[src/rtl/regfile_np.sv]
// Parametrised two-read-port register file with R0 accumulator moves, exchange, zero-load and soft-clear sweep.
// Optional same-edge write-to-read forwarding is enabled by defining REGFILE_NP_BYPASS_EN.
module regfile_np #(
    parameter int DATA_W = 8,
    parameter int ADDR_W = 3
) (
    input  logic              clk,
    input  logic              clr_n,
    input  logic              we,
    input  logic [2:0]        mux_sel,
    input  logic [ADDR_W-1:0] write_seg,
    input  logic [ADDR_W-1:0] read_seg_a,
    input  logic [ADDR_W-1:0] read_seg_b,
    input  logic [DATA_W-1:0] OR2,
    input  logic [DATA_W-1:0] ALU_IN,
    input  logic              sclr_req,
    output logic              busy,
    output logic              wr_drop,
    output logic [DATA_W-1:0] dataout_A,
    output logic [DATA_W-1:0] dataout_B
);
    localparam int DEPTH = 2 ** ADDR_W;

    typedef enum logic {IDLE, SWEEP} state_t;

    state_t            state_q, state_d;
    logic [ADDR_W-1:0] cnt_q;
    logic [DATA_W-1:0] mem_q [DEPTH];
    logic [DATA_W-1:0] mem_d [DEPTH];
    logic              mode_valid;
    logic              wr_ok;
    logic              wr_refused;
    logic [DATA_W-1:0] rd_a_p0;
    logic [DATA_W-1:0] rd_b_p0;

    assign mode_valid = (mux_sel <= 3'b101);
    assign wr_ok      = we && (state_q == IDLE) && mode_valid;
    assign wr_refused = we && (state_q == SWEEP) && mode_valid;

    always_comb begin
        state_d = state_q;
        case (state_q)
            IDLE:    if (sclr_req) state_d = SWEEP;
            SWEEP:   if (cnt_q == ADDR_W'(DEPTH - 1)) state_d = IDLE;
            default: state_d = IDLE;
        endcase
    end

    always_comb begin
        busy = (state_q == SWEEP);
    end

    // Next array contents: every source reads pre-edge values, so the exchange is a true swap.
    always_comb begin
        mem_d = mem_q;
        if (wr_ok) begin
            case (mux_sel)
                3'b000: mem_d[write_seg] = mem_q[0];
                3'b001: mem_d[0]         = mem_q[write_seg];
                3'b010: mem_d[write_seg] = OR2;
                3'b011: mem_d[write_seg] = ALU_IN;
                3'b100: begin
                    mem_d[0]         = mem_q[write_seg];
                    mem_d[write_seg] = mem_q[0];
                end
                3'b101: mem_d[write_seg] = '0;
                default: ;
            endcase
        end
        if (state_q == SWEEP) mem_d[cnt_q] = '0;
    end

    always_comb begin
`ifdef REGFILE_NP_BYPASS_EN
        rd_a_p0 = mem_d[read_seg_a];
        rd_b_p0 = mem_d[read_seg_b];
`else
        rd_a_p0 = mem_q[read_seg_a];
        rd_b_p0 = mem_q[read_seg_b];
`endif
    end

    // p0 -> registered outputs
    always_ff @(posedge clk or negedge clr_n) begin
        if (!clr_n) begin
            state_q   <= IDLE;
            cnt_q     <= '0;
            wr_drop   <= 1'b0;
            dataout_A <= '0;
            dataout_B <= '0;
            for (int i = 0; i < DEPTH; i++) mem_q[i] <= '0;
        end else begin
            state_q   <= state_d;
            cnt_q     <= (state_q == SWEEP) ? cnt_q + 1'b1 : '0;
            wr_drop   <= wr_refused;
            dataout_A <= rd_a_p0;
            dataout_B <= rd_b_p0;
            mem_q     <= mem_d;
        end
    end
endmodule

[config.mk]
export PLATFORM = asap7
export DESIGN_NAME = regfile_np
export DESIGN_NICKNAME = d
export VERILOG_FILES = /design/src/rtl/regfile_np.sv
export SDC_FILE = /design/constraint.sdc
export NUM_CORES = 1
export LEC_CHECK = 0
export BUFFER_PORTS_ARGS = -buffer_cell BUFx2_ASAP7_75t_R
export CAP_MARGIN = 20
export CORE_ASPECT_RATIO = 1.1
export CORE_MARGIN = 1
export CORE_UTILIZATION = 55
export CORNER = BC
export CTS_CLUSTER_SIZE = 40
export DETAILED_ROUTE_END_ITERATION = 8
export GPL_ROUTABILITY_DRIVEN = 0
export PLACE_DENSITY_LB_ADDON = 0.05
export SLEW_MARGIN = 20
export SYNTH_ARGS = -nofsm -noshare
export SYNTH_HDL_FRONTEND = slang
export SYNTH_SLANG_ARGS = --single-unit
[constraint.sdc]
# times in ps, capacitances in fF
create_clock -name clk -period 215 [get_ports clk]
set_input_delay 10.75 -clock clk [delete_from_list [all_inputs] [get_ports clk]]
set_output_delay 10.75 -clock clk [all_outputs]
set_load 2 [all_outputs]
==> run summary, run 1 <==
The flow ran to the end, and the final reports show no timing, DRC or antenna violations. The synthesized netlist devotes 0% of its cell area to adder and majority cells. IR analysis of the VDD net gives a maximum drop of 7.14 mV. The tools report the element type at the critical path end as a flip-flop. The tools report the critical register-to-register path endpoint as mem_q[4]$_DFF_PN0_. The number of cell instances on the worst register-to-register path is 5, and the worst endpoint data arrival time is 240 ps. The setup check on the worst reg-to-reg path leaves a slack of 11 ps. The die is 13.9 um wide. Yosys attributes the largest share of cell area to DFFASRHQNx1_ASAP7_75t_R, OA211x2_ASAP7_75t_R, NAND2x1_ASAP7_75t_R, AO21x1_ASAP7_75t_R, INVx1_ASAP7_75t_R. For the worst setup path, the data required time is 250 ps. After routing the design area is 97.5 sq um. Derived from the worst setup path, the maximum achievable clock frequency is 4890 MHz. Dividing the detail-routed via count by the number of cells gives 7.60.

Dividing the detail-routed wire length by the instance count gives 2.41 um. Cells with a size suffix above 1 make up 34.1% of the layout. The min-delay analysis places its worst path in the category input pin to asynchronous set/reset pin. The post-route worst hold slack is 0.142 ps, and the number of clock buffers inserted by TritonCTS is 9. In this run the number of H-tree levels came out at 3. The HPWL after detailed placement is 1620 um. The number of top-level pins was 50; the complex-gate fraction of the synthesized area was 31.2%.

Summing the areas of all and, or, nand and nor instances in the mapped netlist gives 22.5% of the synthesized area. The cell family contributing the most delay on the critical path is simple AND/OR/NAND/NOR gates. For this run, asynchronously set or reset flops after synthesis account for 100%. For the finished layout, the period the worst path requires is 204 ps. After synthesis, flip-flops and latches occupy 37.4% of the total area. Along the worst path, the maximum fanout reaches 16. Input and output buffers added on the ports amount to 49. Across the routed clock network, the largest skew measured is 3.09 ps. Across all layers, the routed design uses 6953 vias. Height of the die: 15.1 um. After clock tree synthesis, the repair step resized 0 gates. In the global route stage, overall resource usage came out at 12.8%.

The number of standard cells after synthesis was 677. Dividing the synthesized area by the synthesized cell count gives 0.127 sq um. The total area inside the core boundary comes to 154 sq um. The worst setup path is launched from a flip-flop. On the worst path, the slowest cell contributes a delay of 50 ps. Summing the areas of all xor and xnor instances in the mapped netlist gives 0.186% of the synthesized area.

After synthesis, the largest family of logic cells by area is compound AO/OA/AOI/OAI gates. The run gives 0 as the number of hold violations in the final report. Max-cap violations in this run came to 0. The max-slew violation total from the final report was 0; the total power per unit cell area was 23400 nW/um^2. The number of buffer and inverter stages on the critical path is 0. At the later pin of the worst-skew pair, clock insertion delay measures 49 ps. The cell at the slowest stage of the critical path was DFFASRHQNx1_ASAP7_75t_R.

The top cell type by total area after synthesis is DFFASRHQNx1_ASAP7_75t_R. Traced cell by cell, the critical path runs through AND3x2 > OA211x2 > NAND2x2 > NAND2x1 > OA211x2. The total of endpoints with negative setup slack in the final report is 0, and the share of the synthesized area in the top cell type is 37.4%. Entering global routing, the biggest net connects 42 pins.

For this block, the initial DRC count from the detailed router was 210. Summed over all cells, the static leakage comes to 52.4 nW. For this run, the post-layout net count is 847. By count the netlist is led by NAND2x1_ASAP7_75t_R, OA211x2_ASAP7_75t_R, DFFASRHQNx1_ASAP7_75t_R, INVx1_ASAP7_75t_R, AO21x1_ASAP7_75t_R. Dividing the final minimum period by the clock period gives 95.1%. TritonCTS built the clock tree. In this run the clock root is driven by a BUFx4_ASAP7_75t_R.

For the pin with the worst max-slew slack, the measured transition is 75.4 ps. The total number of yosys warnings was 1; the remaining max-slew budget at the tightest pin was 76.4%. The logs give 30 for the number of distinct standard cells referenced by the synthesized netlist and 55.9% for the effective utilization at floorplan.

For this run the aggregate overflow at the end of global routing stands at 0. In this run, synthesis produced a sequential element count of 85. The floorplan step defined a die boundary enclosing 211 sq um. By instance count, the leading cell after synthesis is NAND2x1_ASAP7_75t_R. The maximum buffer depth of the clock tree was 2. Setup repair after global routing left no endpoint under its margin. The first-pass GRT wire length was 3330 um; the clock transition at the registers of the reported paths was 19 ps.

For the number of cell rows, the log shows 48. The logs give 0 for the detailed-route DRC error count and 858 for the fill cell instance count of the final layout. The count of nets left with antenna violations once routing finished came out at 0. Clock tree synthesis found a total of 85 sinks. Among all flip-flop cells after synthesis, the most frequent one is DFFASRHQNx1_ASAP7_75t_R. The first detailed-routing pass ran for 6 iterations. The repair_antennas step left the layout with diodes totalling 0. Adding up every negative setup slack in the final design gives 0 ps. The wire length reported by the detailed router is 2200 um.

The number of global-route vias before repair is 5998. The cell that appears most often on the critical path is OA211x2_ASAP7_75t_R. The setup path with the least slack is of type flip-flop to flip-flop.

The relative area change from synthesis to final layout was 13.4%. The critical register-to-register path startpoint is busy$_DFF_PN0_. The tools report the synthesized cell area as 86.1 sq um.

The run gives 94.4 sq um as the total placed instance area.
[layout make-up]
cell class / instances / area, sq um / share of cell area (%)
clock inverters: 3 / 0.248 / 0.254
clock buffers: 12 / 1.30 / 1.33
well taps: 96 / 2.80 / 2.87
repair buffers: 92 / 7.30 / 7.49
inverters: 83 / 3.63 / 3.72
tie cells: 85 / 3.72 / 3.81
multi-input cells: 459 / 46.3 / 47.5
flip-flops and latches: 85 / 32.2 / 33.0
[per-stage QoR]
stage | instances | util (%) | power (mW) | setup slack, ps
3_3_place_gp | 878 | 61.3 | 1.89 | 19.2
5_1_grt | 915 | 63.4 | 2.35 | 5.71
6_report | 915 | 63.4 | 2.28 | 10.6
3_5_place_dp | 878 | 61.3 | 1.90 | 17.2
4_1_cts | 915 | 63.4 | 2.27 | 13.1
2_1_floorplan | 761 | - | 1.70 | 12.3
[flip-flops by register name, summed over array words and instances (netlist names)]
signal and count:
mem_q 64, dataout_A 8, dataout_B 8, cnt_q 3
busy 1, wr_drop 1
[metal layers]
metal	up-vias	routed length [um]	track usage, %
M1	2543	-	-
M2	3842	776	30.0
M3	543	1150	27.2
M4	25	253	3.06
M5	0	18	1.81
M6	0	0	0
M7	-	0	0
[report_power, final]
part	total, mW	internal, mW	switching [mW]
clock	0.357	0.151	0.206
sequential	0.930	0.693	0.237
combinational	0.991	0.517	0.474
[worst reg2reg max path: stages, from the launching register on]
cell                     delay (ps)
DFFASRHQNx1_ASAP7_75t_R          50
AND3x2_ASAP7_75t_R               31
OA211x2_ASAP7_75t_R              41
NAND2x2_ASAP7_75t_R              32
NAND2x1_ASAP7_75t_R              17
OA211x2_ASAP7_75t_R              21
[worst max path at each step]
stage,start,end,slack (ps),depth (start not counted)
after global routing,busy$_DFF_PN0_,mem_q[2]$_DFF_PN0_,6,5
after floorplan,busy$_DFF_PN0_,mem_q[23]$_DFF_PN0_,12,8
after detailed placement,mux_sel[1],mem_q[0]$_DFF_PN0_,17,7
after CTS,busy$_DFF_PN0_,mem_q[4]$_DFF_PN0_,13,5
after global placement,busy$_DFF_PN0_,mem_q[2]$_DFF_PN0_,19,5
final,busy$_DFF_PN0_,mem_q[4]$_DFF_PN0_,11,5
[what timing repair did]
item / in CTS / in global routing
hold endpoints to repair: 42 / 0
hold buffers: 22 / 0
setup buffers: 0 / 0
[layout by cell type (no fill, tap or decap), types with 4 or more instances in the layout]
cell	netlist	routed
DFFASRHQNx1_ASAP7_75t_R	85	85
OAI22x1_ASAP7_75t_R	9	9
BUFx4_ASAP7_75t_R	0	9
TIEHIx1_ASAP7_75t_R	1	85
BUFx6f_ASAP7_75t_R	3	5
AND2x2_ASAP7_75t_R	8	8
AND3x1_ASAP7_75t_R	6	6
OR4x1_ASAP7_75t_R	5	5
AO21x1_ASAP7_75t_R	56	56
NOR2x1_ASAP7_75t_R	27	27
OA211x2_ASAP7_75t_R	125	125
AOI21x1_ASAP7_75t_R	10	10
BUFx2_ASAP7_75t_R	43	73
AO221x1_ASAP7_75t_R	4	4
OA21x2_ASAP7_75t_R	26	26
INVx1_ASAP7_75t_R	83	83
OR3x1_ASAP7_75t_R	32	32
OA22x2_ASAP7_75t_R	4	4
BUFx3_ASAP7_75t_R	3	16
NAND2x1_ASAP7_75t_R	129	129
[cells by family (layout without fill, tap and decap cells)]
| group | Yosys count | count (layout) |
|---|---|---|
| XOR/XNOR | 1 | 1 |
| AND/OR/NAND/NOR | 216 | 216 |
| buffers and inverters | 132 | 190 |
| AO/OA/AOI/OAI | 242 | 242 |
| flip-flops | 85 | 85 |
| other | 1 | 85 |
No activity file was read; power rests on OpenSTA's default activity.
==> run 2: changes to the inputs <==
--- a/config.mk
+++ b/config.mk
@@ -8,9 +8,9 @@
 export BUFFER_PORTS_ARGS = -buffer_cell BUFx2_ASAP7_75t_R
 export CAP_MARGIN = 20
 export CORE_ASPECT_RATIO = 1.1
-export CORE_MARGIN = 1
-export CORE_UTILIZATION = 55
+export CORE_UTILIZATION = 36
 export CORNER = BC
+export CTS_BUF_LIST = BUFx16f_ASAP7_75t_R
 export CTS_CLUSTER_SIZE = 40
 export DETAILED_ROUTE_END_ITERATION = 8
 export GPL_ROUTABILITY_DRIVEN = 0
==> run 2 against run 1 <==
Net effect:
- clock power rose by 90%
- sequential share of layout area fell by 0.66 points
- critical endpoint is now mem_q[16]$_DFF_PN0_
- count of clock-buffer cells in the layout fell by 3
- non-clock buffer count fell by 12
- critical path depth did not move
- total power rose by 14%
- cell area rose by 2.0%
- worst setup slack got worse by 2.7 ps
==> run summary, run 2 (synthesis gave the netlist of run 1 again) <==
The logs give 4830 MHz (-1.3%) for the achievable frequency and 41 ps (-8 ps) for the clock latency at the later pin of the worst-skew pair. The horizontal die dimension is 16.7 um (+20%). The critical path goes through AND3x2 > OA211x2 > NAND2x2 > NAND2x1 > OA211x2. The summed negative setup slack over all endpoints was 0 ps (unchanged); the count of port buffers added during placement was 49 (unchanged). The slowest stage of the critical path is the DFFASRHQNx1_ASAP7_75t_R cell. The routed wirelength normalized by instance count was 2.66 um (+10%).

The most frequent standard cell in the layout excluding fill and tap cells is NAND2x1_ASAP7_75t_R. Ranked by flip-flop count, first place goes to mem_q. The run finished with clean final reports. In this run the critical register-to-register path is launched from busy$_DFF_PN0_. The effective utilization at floorplan was 36.8% (-19 points); the length of routed wiring on M2 was 1000 um (+29%). For the number of top-level pins, the log shows 50 (unchanged). The worst setup slack after layout came out at 7.87 ps (-2.75 ps).

Critical path required time: 240 ps (-11 ps). The number of inserted diodes is 0 (unchanged). The run gives 5.85 ps (+2.75 ps) as the maximum clock skew at final layout. The critical register-to-register path endpoint is mem_q[16]$_DFF_PN0_. The number of global-route vias before repair was 5914 (-1.4%); the final standard cell area without fillers was 99.5 sq um (+2.0%). Leaving out fill and tap cells, the most frequent cells in the layout are NAND2x1_ASAP7_75t_R, OA211x2_ASAP7_75t_R, DFFASRHQNx1_ASAP7_75t_R, TIEHIx1_ASAP7_75t_R, INVx1_ASAP7_75t_R.

The fraction of the cycle the final worst path needs was 96.3% (+1.3 points); the remaining max-slew budget at the tightest pin was 61.4% (-15 points). The maximum VDD drop was 6.60 mV (-7.7%); the number of nets at the end of the flow was 835 (-1.4%). The relative area change from synthesis to final layout is 15.7%. The run gives 9 (unchanged) as the number of clock buffers inserted by TritonCTS. The height of the die came out at 18.2 um (+20%). The combined global-route utilization of all metal layers was 9.83% (-3.0 points). Sum of M3 wire segment lengths after detailed routing: 1250 um (+8.1%).

The logs give 3580 um (+7.7%) for the first-pass GRT wire length and 4 (-2) for the count of TritonRoute iterations in the first routing pass. The wire length reported by the detailed router came out at 2460 um (+12%). The worst setup path is launched from a flip-flop. The minimum period implied by the final worst setup slack is 207 ps (+2.75 ps), and the number of cell rows is 59 (+23%). Number of sinks driven by the clock tree: 85 (unchanged).

For the number of hold violations in the final report, the log shows 0 (unchanged). The total of endpoints with negative setup slack in the final report is 0 (unchanged). Die area: 305 sq um (+45%).

For the violation count after the first detailed-route iteration, the log shows 274 (+30%). Remaining number of nets flagged by the antenna check after routing: 0 (unchanged). The run gives 0 (unchanged) as the count of buffers added by post-CTS timing repair for setup. The post-cts sizing count was 0 (unchanged); the area of the placeable core was 234 sq um (+52%).

The via total after detailed routing came out at 6870 (-1.2%). The element type at the critical path end was a flip-flop. The transition time at the pin with the least slew margin is 124 ps (+48.2 ps), and the post-route worst hold slack is 3.49 ps (+3.35 ps). Maximum fanout count along the critical path: 16 (unchanged).

In this design, the critical path's most frequently occurring cell is OA211x2_ASAP7_75t_R. Worst endpoint data arrival time: 232 ps (-8 ps). The run gives 1840 um (+13%) as the detailed placer's ending HPWL.

The total power per unit cell area works out to 26200 nW/um^2 (+12%). TritonCTS built the clock tree. The number of cell instances on the worst register-to-register path came out at 5 (unchanged).

The buffer cell driving the clock tree root was BUFx16f_ASAP7_75t_R. The static power due to leakage is 54.1 nW (+3.3%), and the final design utilization is 42.5% (-21 points). The logs give 8 (-64%) for the number of buffers added to fix hold violations after cts and 2 (unchanged) for the maximum buffer depth of the clock tree. The number of flip-flops in the largest register is 64 (unchanged), and the share of cells above drive strength 1 is 33.2% (-0.90 points). The logs give 8 ps (-3 ps) for the setup slack of the worst register-to-register path and 3 (unchanged) for the H-tree depth. Path type of the worst min-delay path: input pin to asynchronous set/reset pin. The minimum setup slack after placement was 15.0 ps (-2.18 ps); the overflow left after global routing was 0 (unchanged). The routed length on M4 was 180 um (-29%). The logs give 46 (+9.5%) for the maximum number of pins on one net before global-route repair and 0 (unchanged) for the max-slew violation total from the final report. The delay of the slowest cell on the worst path works out to 47 ps (-3 ps).

The number of maximum-capacitance constraint violations is 0 (unchanged). Setup repair after global routing left no endpoint under its margin. The critical path is of the flip-flop to flip-flop type. In the final layout, the registers with the most flip-flops are mem_q x64, dataout_A x8, dataout_B x8. The via density per instance came out at 7.42 (-2.4%).

The total placed instance area was 95.3 sq um (+0.93%). The run gives 0 (unchanged) as the detailed-route DRC error count. The clock transition at the registers of the reported paths was 10 ps (-9 ps).
-- run 2: cell count changes in the layout (fill, tap and decap cells not counted), sizes merged --
| cell | previous run | this run |
|---|---|---|
| INV | 86 | 89 |
| BUF | 104 | 89 |
| CKINVDC | 0 | 1 |
-- run 2: critical path, delay by kind of cell (launching register included) --
family	cells	cell delay, ps
AND/OR/NAND/NOR	3	75
AO/OA/AOI/OAI	2	62
flip-flops	1	47
-- run 2: area by class of cell --
class,count,area [sq um]
fillers,1229,134
multi-input cells,459,46.3
flip-flops and latches,85,32.2
repair buffers,80,6.52
tie cells,85,3.72
inverters,83,3.63
well taps,118,3.44
clock buffers,9,2.89
clock inverters,7,0.802
-- run 2: stage by stage --
stage	power, mW	std cells
after global routing	2.69	926
after global placement	1.92	902
final	2.61	926
after CTS	2.61	926
after detailed placement	1.93	902
after floorplan	1.70	761
-- run 2: worst max-delay path by stage --
stage,startpoint,to,slack [ps]
2_1_floorplan,busy$_DFF_PN0_,mem_q[23]$_DFF_PN0_,12
3_3_place_gp,busy$_DFF_PN0_,mem_q[2]$_DFF_PN0_,17
3_5_place_dp,mux_sel[1],mem_q[2]$_DFF_PN0_,15
4_1_cts,busy$_DFF_PN0_,mem_q[16]$_DFF_PN0_,11
5_1_grt,busy$_DFF_PN0_,mem_q[16]$_DFF_PN0_,3
6_report,busy$_DFF_PN0_,mem_q[16]$_DFF_PN0_,8
-- run 2: per-layer routing --
metal	track usage [%]	part of all wire, %	vias up
M7	0	0	-
M6	0	0	0
M5	1.86	1.3	0
M4	2.12	7.3	17
M3	20.5	51	378
M2	23.3	41	3955
M1	-	-	2520
-- run 2: power by group --
group          leakage [nW]  internal, mW  switching [mW]
Sequential             8.90         0.699           0.240
Combinational          41.8         0.511           0.481
Clock                  3.37         0.399           0.278
==> run 3: changes to the inputs <==
==> config.mk (replaced) <==
export PLATFORM = asap7
export DESIGN_NAME = regfile_np
export DESIGN_NICKNAME = d
export VERILOG_FILES = /design/src/rtl/regfile_np.sv
export SDC_FILE = /design/constraint.sdc
export NUM_CORES = 1
export LEC_CHECK = 0
export BUFFER_PORTS_ARGS = -buffer_cell BUFx4_ASAP7_75t_R
export CAP_MARGIN = 20
export CORE_ASPECT_RATIO = 1.4
export CORE_UTILIZATION = 36
export CORNER = BC
export CTS_BUF_LIST = BUFx16f_ASAP7_75t_R
export CTS_CLUSTER_SIZE = 40
export DETAILED_ROUTE_END_ITERATION = 8
export GPL_ROUTABILITY_DRIVEN = 0
export PLACE_DENSITY_LB_ADDON = 0.05
export SLEW_MARGIN = 10
export SYNTH_ARGS = -nofsm -noshare
export SYNTH_HDL_FRONTEND = slang
export SYNTH_SLANG_ARGS = --single-unit
==> run 3 against run 2 <==
Net effect:
- clock power fell by 4.6%
- maximum frequency fell by 0.41%
- total power rose by 0.30%
- cell area rose by 1.3%
- flip-flop and latch count did not move
- global-route usage fell by 0.077 points
- first-iteration DRC count fell by 28%
- worst setup slack got worse by 0.85 ps
- critical endpoint is now mem_q[17]$_DFF_PN0_
- sequential share of layout area fell by 0.41 points
- cell count rose by 1.6%
==> run summary, run 3 (synthesis gave the netlist of run 1 again) <==
The number of sinks driven by the clock tree is 85 (unchanged), and the maximum number of pins on one net before global-route repair is 42 (-8.7%). The number of top-level pins was 50 (unchanged). The tools report the post-route worst hold slack as 5.04 ps (+1.54 ps). The logs give 9 (unchanged) for the number of clock buffers inserted by TritonCTS and 2 (unchanged) for the maximum buffer depth of the clock tree. In the final layout, the registers with the most flip-flops are mem_q x64, dataout_A x8, dataout_B x8. The run finished with clean final reports. The remaining number of nets flagged by the antenna check after routing was 0 (unchanged). The effective utilization at floorplan was 36.6% (-0.23 points).

Clock latency at the later pin of the worst-skew pair: 40 ps (about the same). Via density per instance: 7.31 (-1.4%). The height of the die works out to 20.3 um (+11%).

Walking the worst path, the cells encountered are AND3x2 > OA211x2 > NAND2x2 > NAND2x1 > OA211x2. For the critical path required time, the log shows 239 ps (about the same). Total of endpoints with negative setup slack in the final report: 0 (unchanged). The clock transition at the registers of the reported paths was 10 ps (about the same).

The maximum fanout count along the critical path came out at 16 (unchanged). The violation count after the first detailed-route iteration was 198 (-28%). The setup slack of the worst register-to-register path was 7 ps (about the same); the overflow left after global routing was 0 (unchanged). The die area is 306 sq um (+0.26%), and the number of cell rows is 67 (+14%). The worst setup slack after layout was 7.01 ps (-0.855 ps).

The static power due to leakage came out at 55.6 nW (+2.8%). The run gives 232 ps (about the same) as the worst endpoint data arrival time. The transition time at the pin with the least slew margin was 108 ps (-15.3 ps); the minimum setup slack after placement was 15.1 ps (+0.0922 ps). The H-tree depth is 3 (unchanged). The tools report the maximum clock skew at final layout as 4.37 ps (-1.48 ps). The area of the placeable core came out at 235 sq um (+0.62%). The tools report the number of global-route vias before repair as 6011 (+1.6%). The number of buffer and inverter stages on the critical path came out at 0 (unchanged). The sort of element at the start of the critical path was a flip-flop.

Total power per unit cell area: 25900 nW/um^2 (-0.97%). STA classifies the critical path endpoint as a flip-flop. The kind of cell with the highest combined delay along the critical path is simple AND/OR/NAND/NOR gates. Relative to the synthesized area, the layout overhead comes to 17.2%. The summed negative setup slack over all endpoints is 0 ps (unchanged). The tools report the max-slew violation total from the final report as 0 (unchanged). The combined global-route utilization of all metal layers was 9.75% (-0.077 points); the fraction of the cycle the final worst path needs was 96.7% (+0.40 points). Among all stages on the critical path, the largest delay is contributed by DFFASRHQNx1_ASAP7_75t_R.

In the layout the commonest cells are NAND2x1_ASAP7_75t_R, OA211x2_ASAP7_75t_R, DFFASRHQNx1_ASAP7_75t_R, TIEHIx1_ASAP7_75t_R, INVx1_ASAP7_75t_R. In this run the clock root is driven by a BUFx16f_ASAP7_75t_R. The remaining max-slew budget at the tightest pin was 66.2% (+4.8 points). The path type of the worst min-delay path was input pin to asynchronous set/reset pin. For the wire length reported by the detailed router, the log shows 2440 um (-0.81%).

The share of cells above drive strength 1 came out at 33.0% (-0.21 points). The count of buffers added by post-CTS timing repair for setup was 0 (unchanged); the maximum VDD drop was 6.99 mV (+5.9%). The run gives 4810 MHz (-0.41%) as the achievable frequency. Number of flip-flops in the largest register: 64 (unchanged). The count of TritonRoute iterations in the first routing pass was 4 (unchanged).

The tools report the detailed placer's ending HPWL as 1830 um (-0.42%). The number of hold violations in the final report came out at 0 (unchanged). TritonCTS built the clock tree. The tools report the first-pass GRT wire length as 3580 um (about the same). Most frequent standard cell in the layout excluding fill and tap cells: NAND2x1_ASAP7_75t_R.

The via total after detailed routing was 6881 (+0.16%); the horizontal die dimension was 15.1 um (-10%). In this design, the critical path's most frequently occurring cell is OA211x2_ASAP7_75t_R. The tools report the number of nets at the end of the flow as 835 (unchanged). The number of maximum-capacitance constraint violations came out at 0 (unchanged). The setup path with the least slack is of type flip-flop to flip-flop.

The delay of the slowest cell on the worst path was 48 ps (about the same); the minimum period implied by the final worst setup slack was 208 ps (+0.855 ps). Count of port buffers added during placement: 49 (unchanged). The tools report the number of inserted diodes as 0 (unchanged). The detailed-route DRC error count was 0 (unchanged); the routed wirelength normalized by instance count was 2.59 um (-2.4%). Setup repair after global routing left no endpoint under its margin.

The register bank with the most flops is mem_q.
==> run 3: cell count changes in the layout (fill, tap and decap cells not counted), sizes merged <==
cell and delta:
CKINVDC -1
==> run 3: tightest hold or removal path, cell delays in order <==
cell and delay (ps):
BUFx2_ASAP7_75t_R 10, BUFx2_ASAP7_75t_R 11, BUFx4_ASAP7_75t_R 30
==> run 3: final timing paths <==
check / cells after the start / end / from
setup / recovery: 5 / mem_q[17]$_DFF_PN0_ / busy$_DFF_PN0_
hold / removal: 3 / mem_q[16]$_DFF_PN0_ / clr_n
setup reg to reg: 5 / mem_q[17]$_DFF_PN0_ / busy$_DFF_PN0_
hold reg to reg: 2 / mem_q[57]$_DFF_PN0_ / mem_q[57]$_DFF_PN0_
max in group asynchronous: 4 / mem_q[56]$_DFF_PN0_ / clr_n
min in group clk: 4 / wr_drop$_DFF_PN0_ / mux_sel[2]
==> run 3: area by class of cell <==
class | count | area [sq um]
Sequential cell | 85 | 32.2
Multi-Input combinational cell | 459 | 46.3
Clock buffer | 9 | 2.89
Clock inverter | 6 | 0.394
Fill cell | 1219 | 135
Tie cell | 85 | 3.72
Tap cell | 134 | 3.91
Timing Repair Buffer | 80 | 7.74
Inverter | 83 | 3.63
==> run 3: where the power goes <==
group          internal [mW]  switching (mW)  total (mW)
clock network          0.390           0.256       0.646
registers              0.699           0.223       0.922
logic                  0.545           0.503        1.05
==> run 3: repair_timing <==
| action | CTS | global route |
|---|---|---|
| hold endpoints to repair | 66 | 0 |
| resized for setup | 0 | 0 |
| hold buffers | 10 | 0 |
==> run 3: through the flow <==
step | total power, mW | area, sq um | util [%] | cells
floorplan | 1.70 | 89.7 | - | 761
global placement | 1.96 | 96.8 | 41.1 | 916
detailed placement | 1.96 | 96.8 | 41.1 | 916
CTS | 2.62 | 101 | 42.8 | 941
global route | 2.69 | 101 | 42.8 | 941
finish | 2.62 | 101 | 42.8 | 941
==> run 3: metal layers <==
metal,vias to the layer above,track usage [%],routed length [um]
M5,0,2.03,37
M7,-,0,0
M4,22,2.10,157
M3,351,21.3,1320
M2,3989,21.6,928
M1,2519,-,-
M6,0,0,0
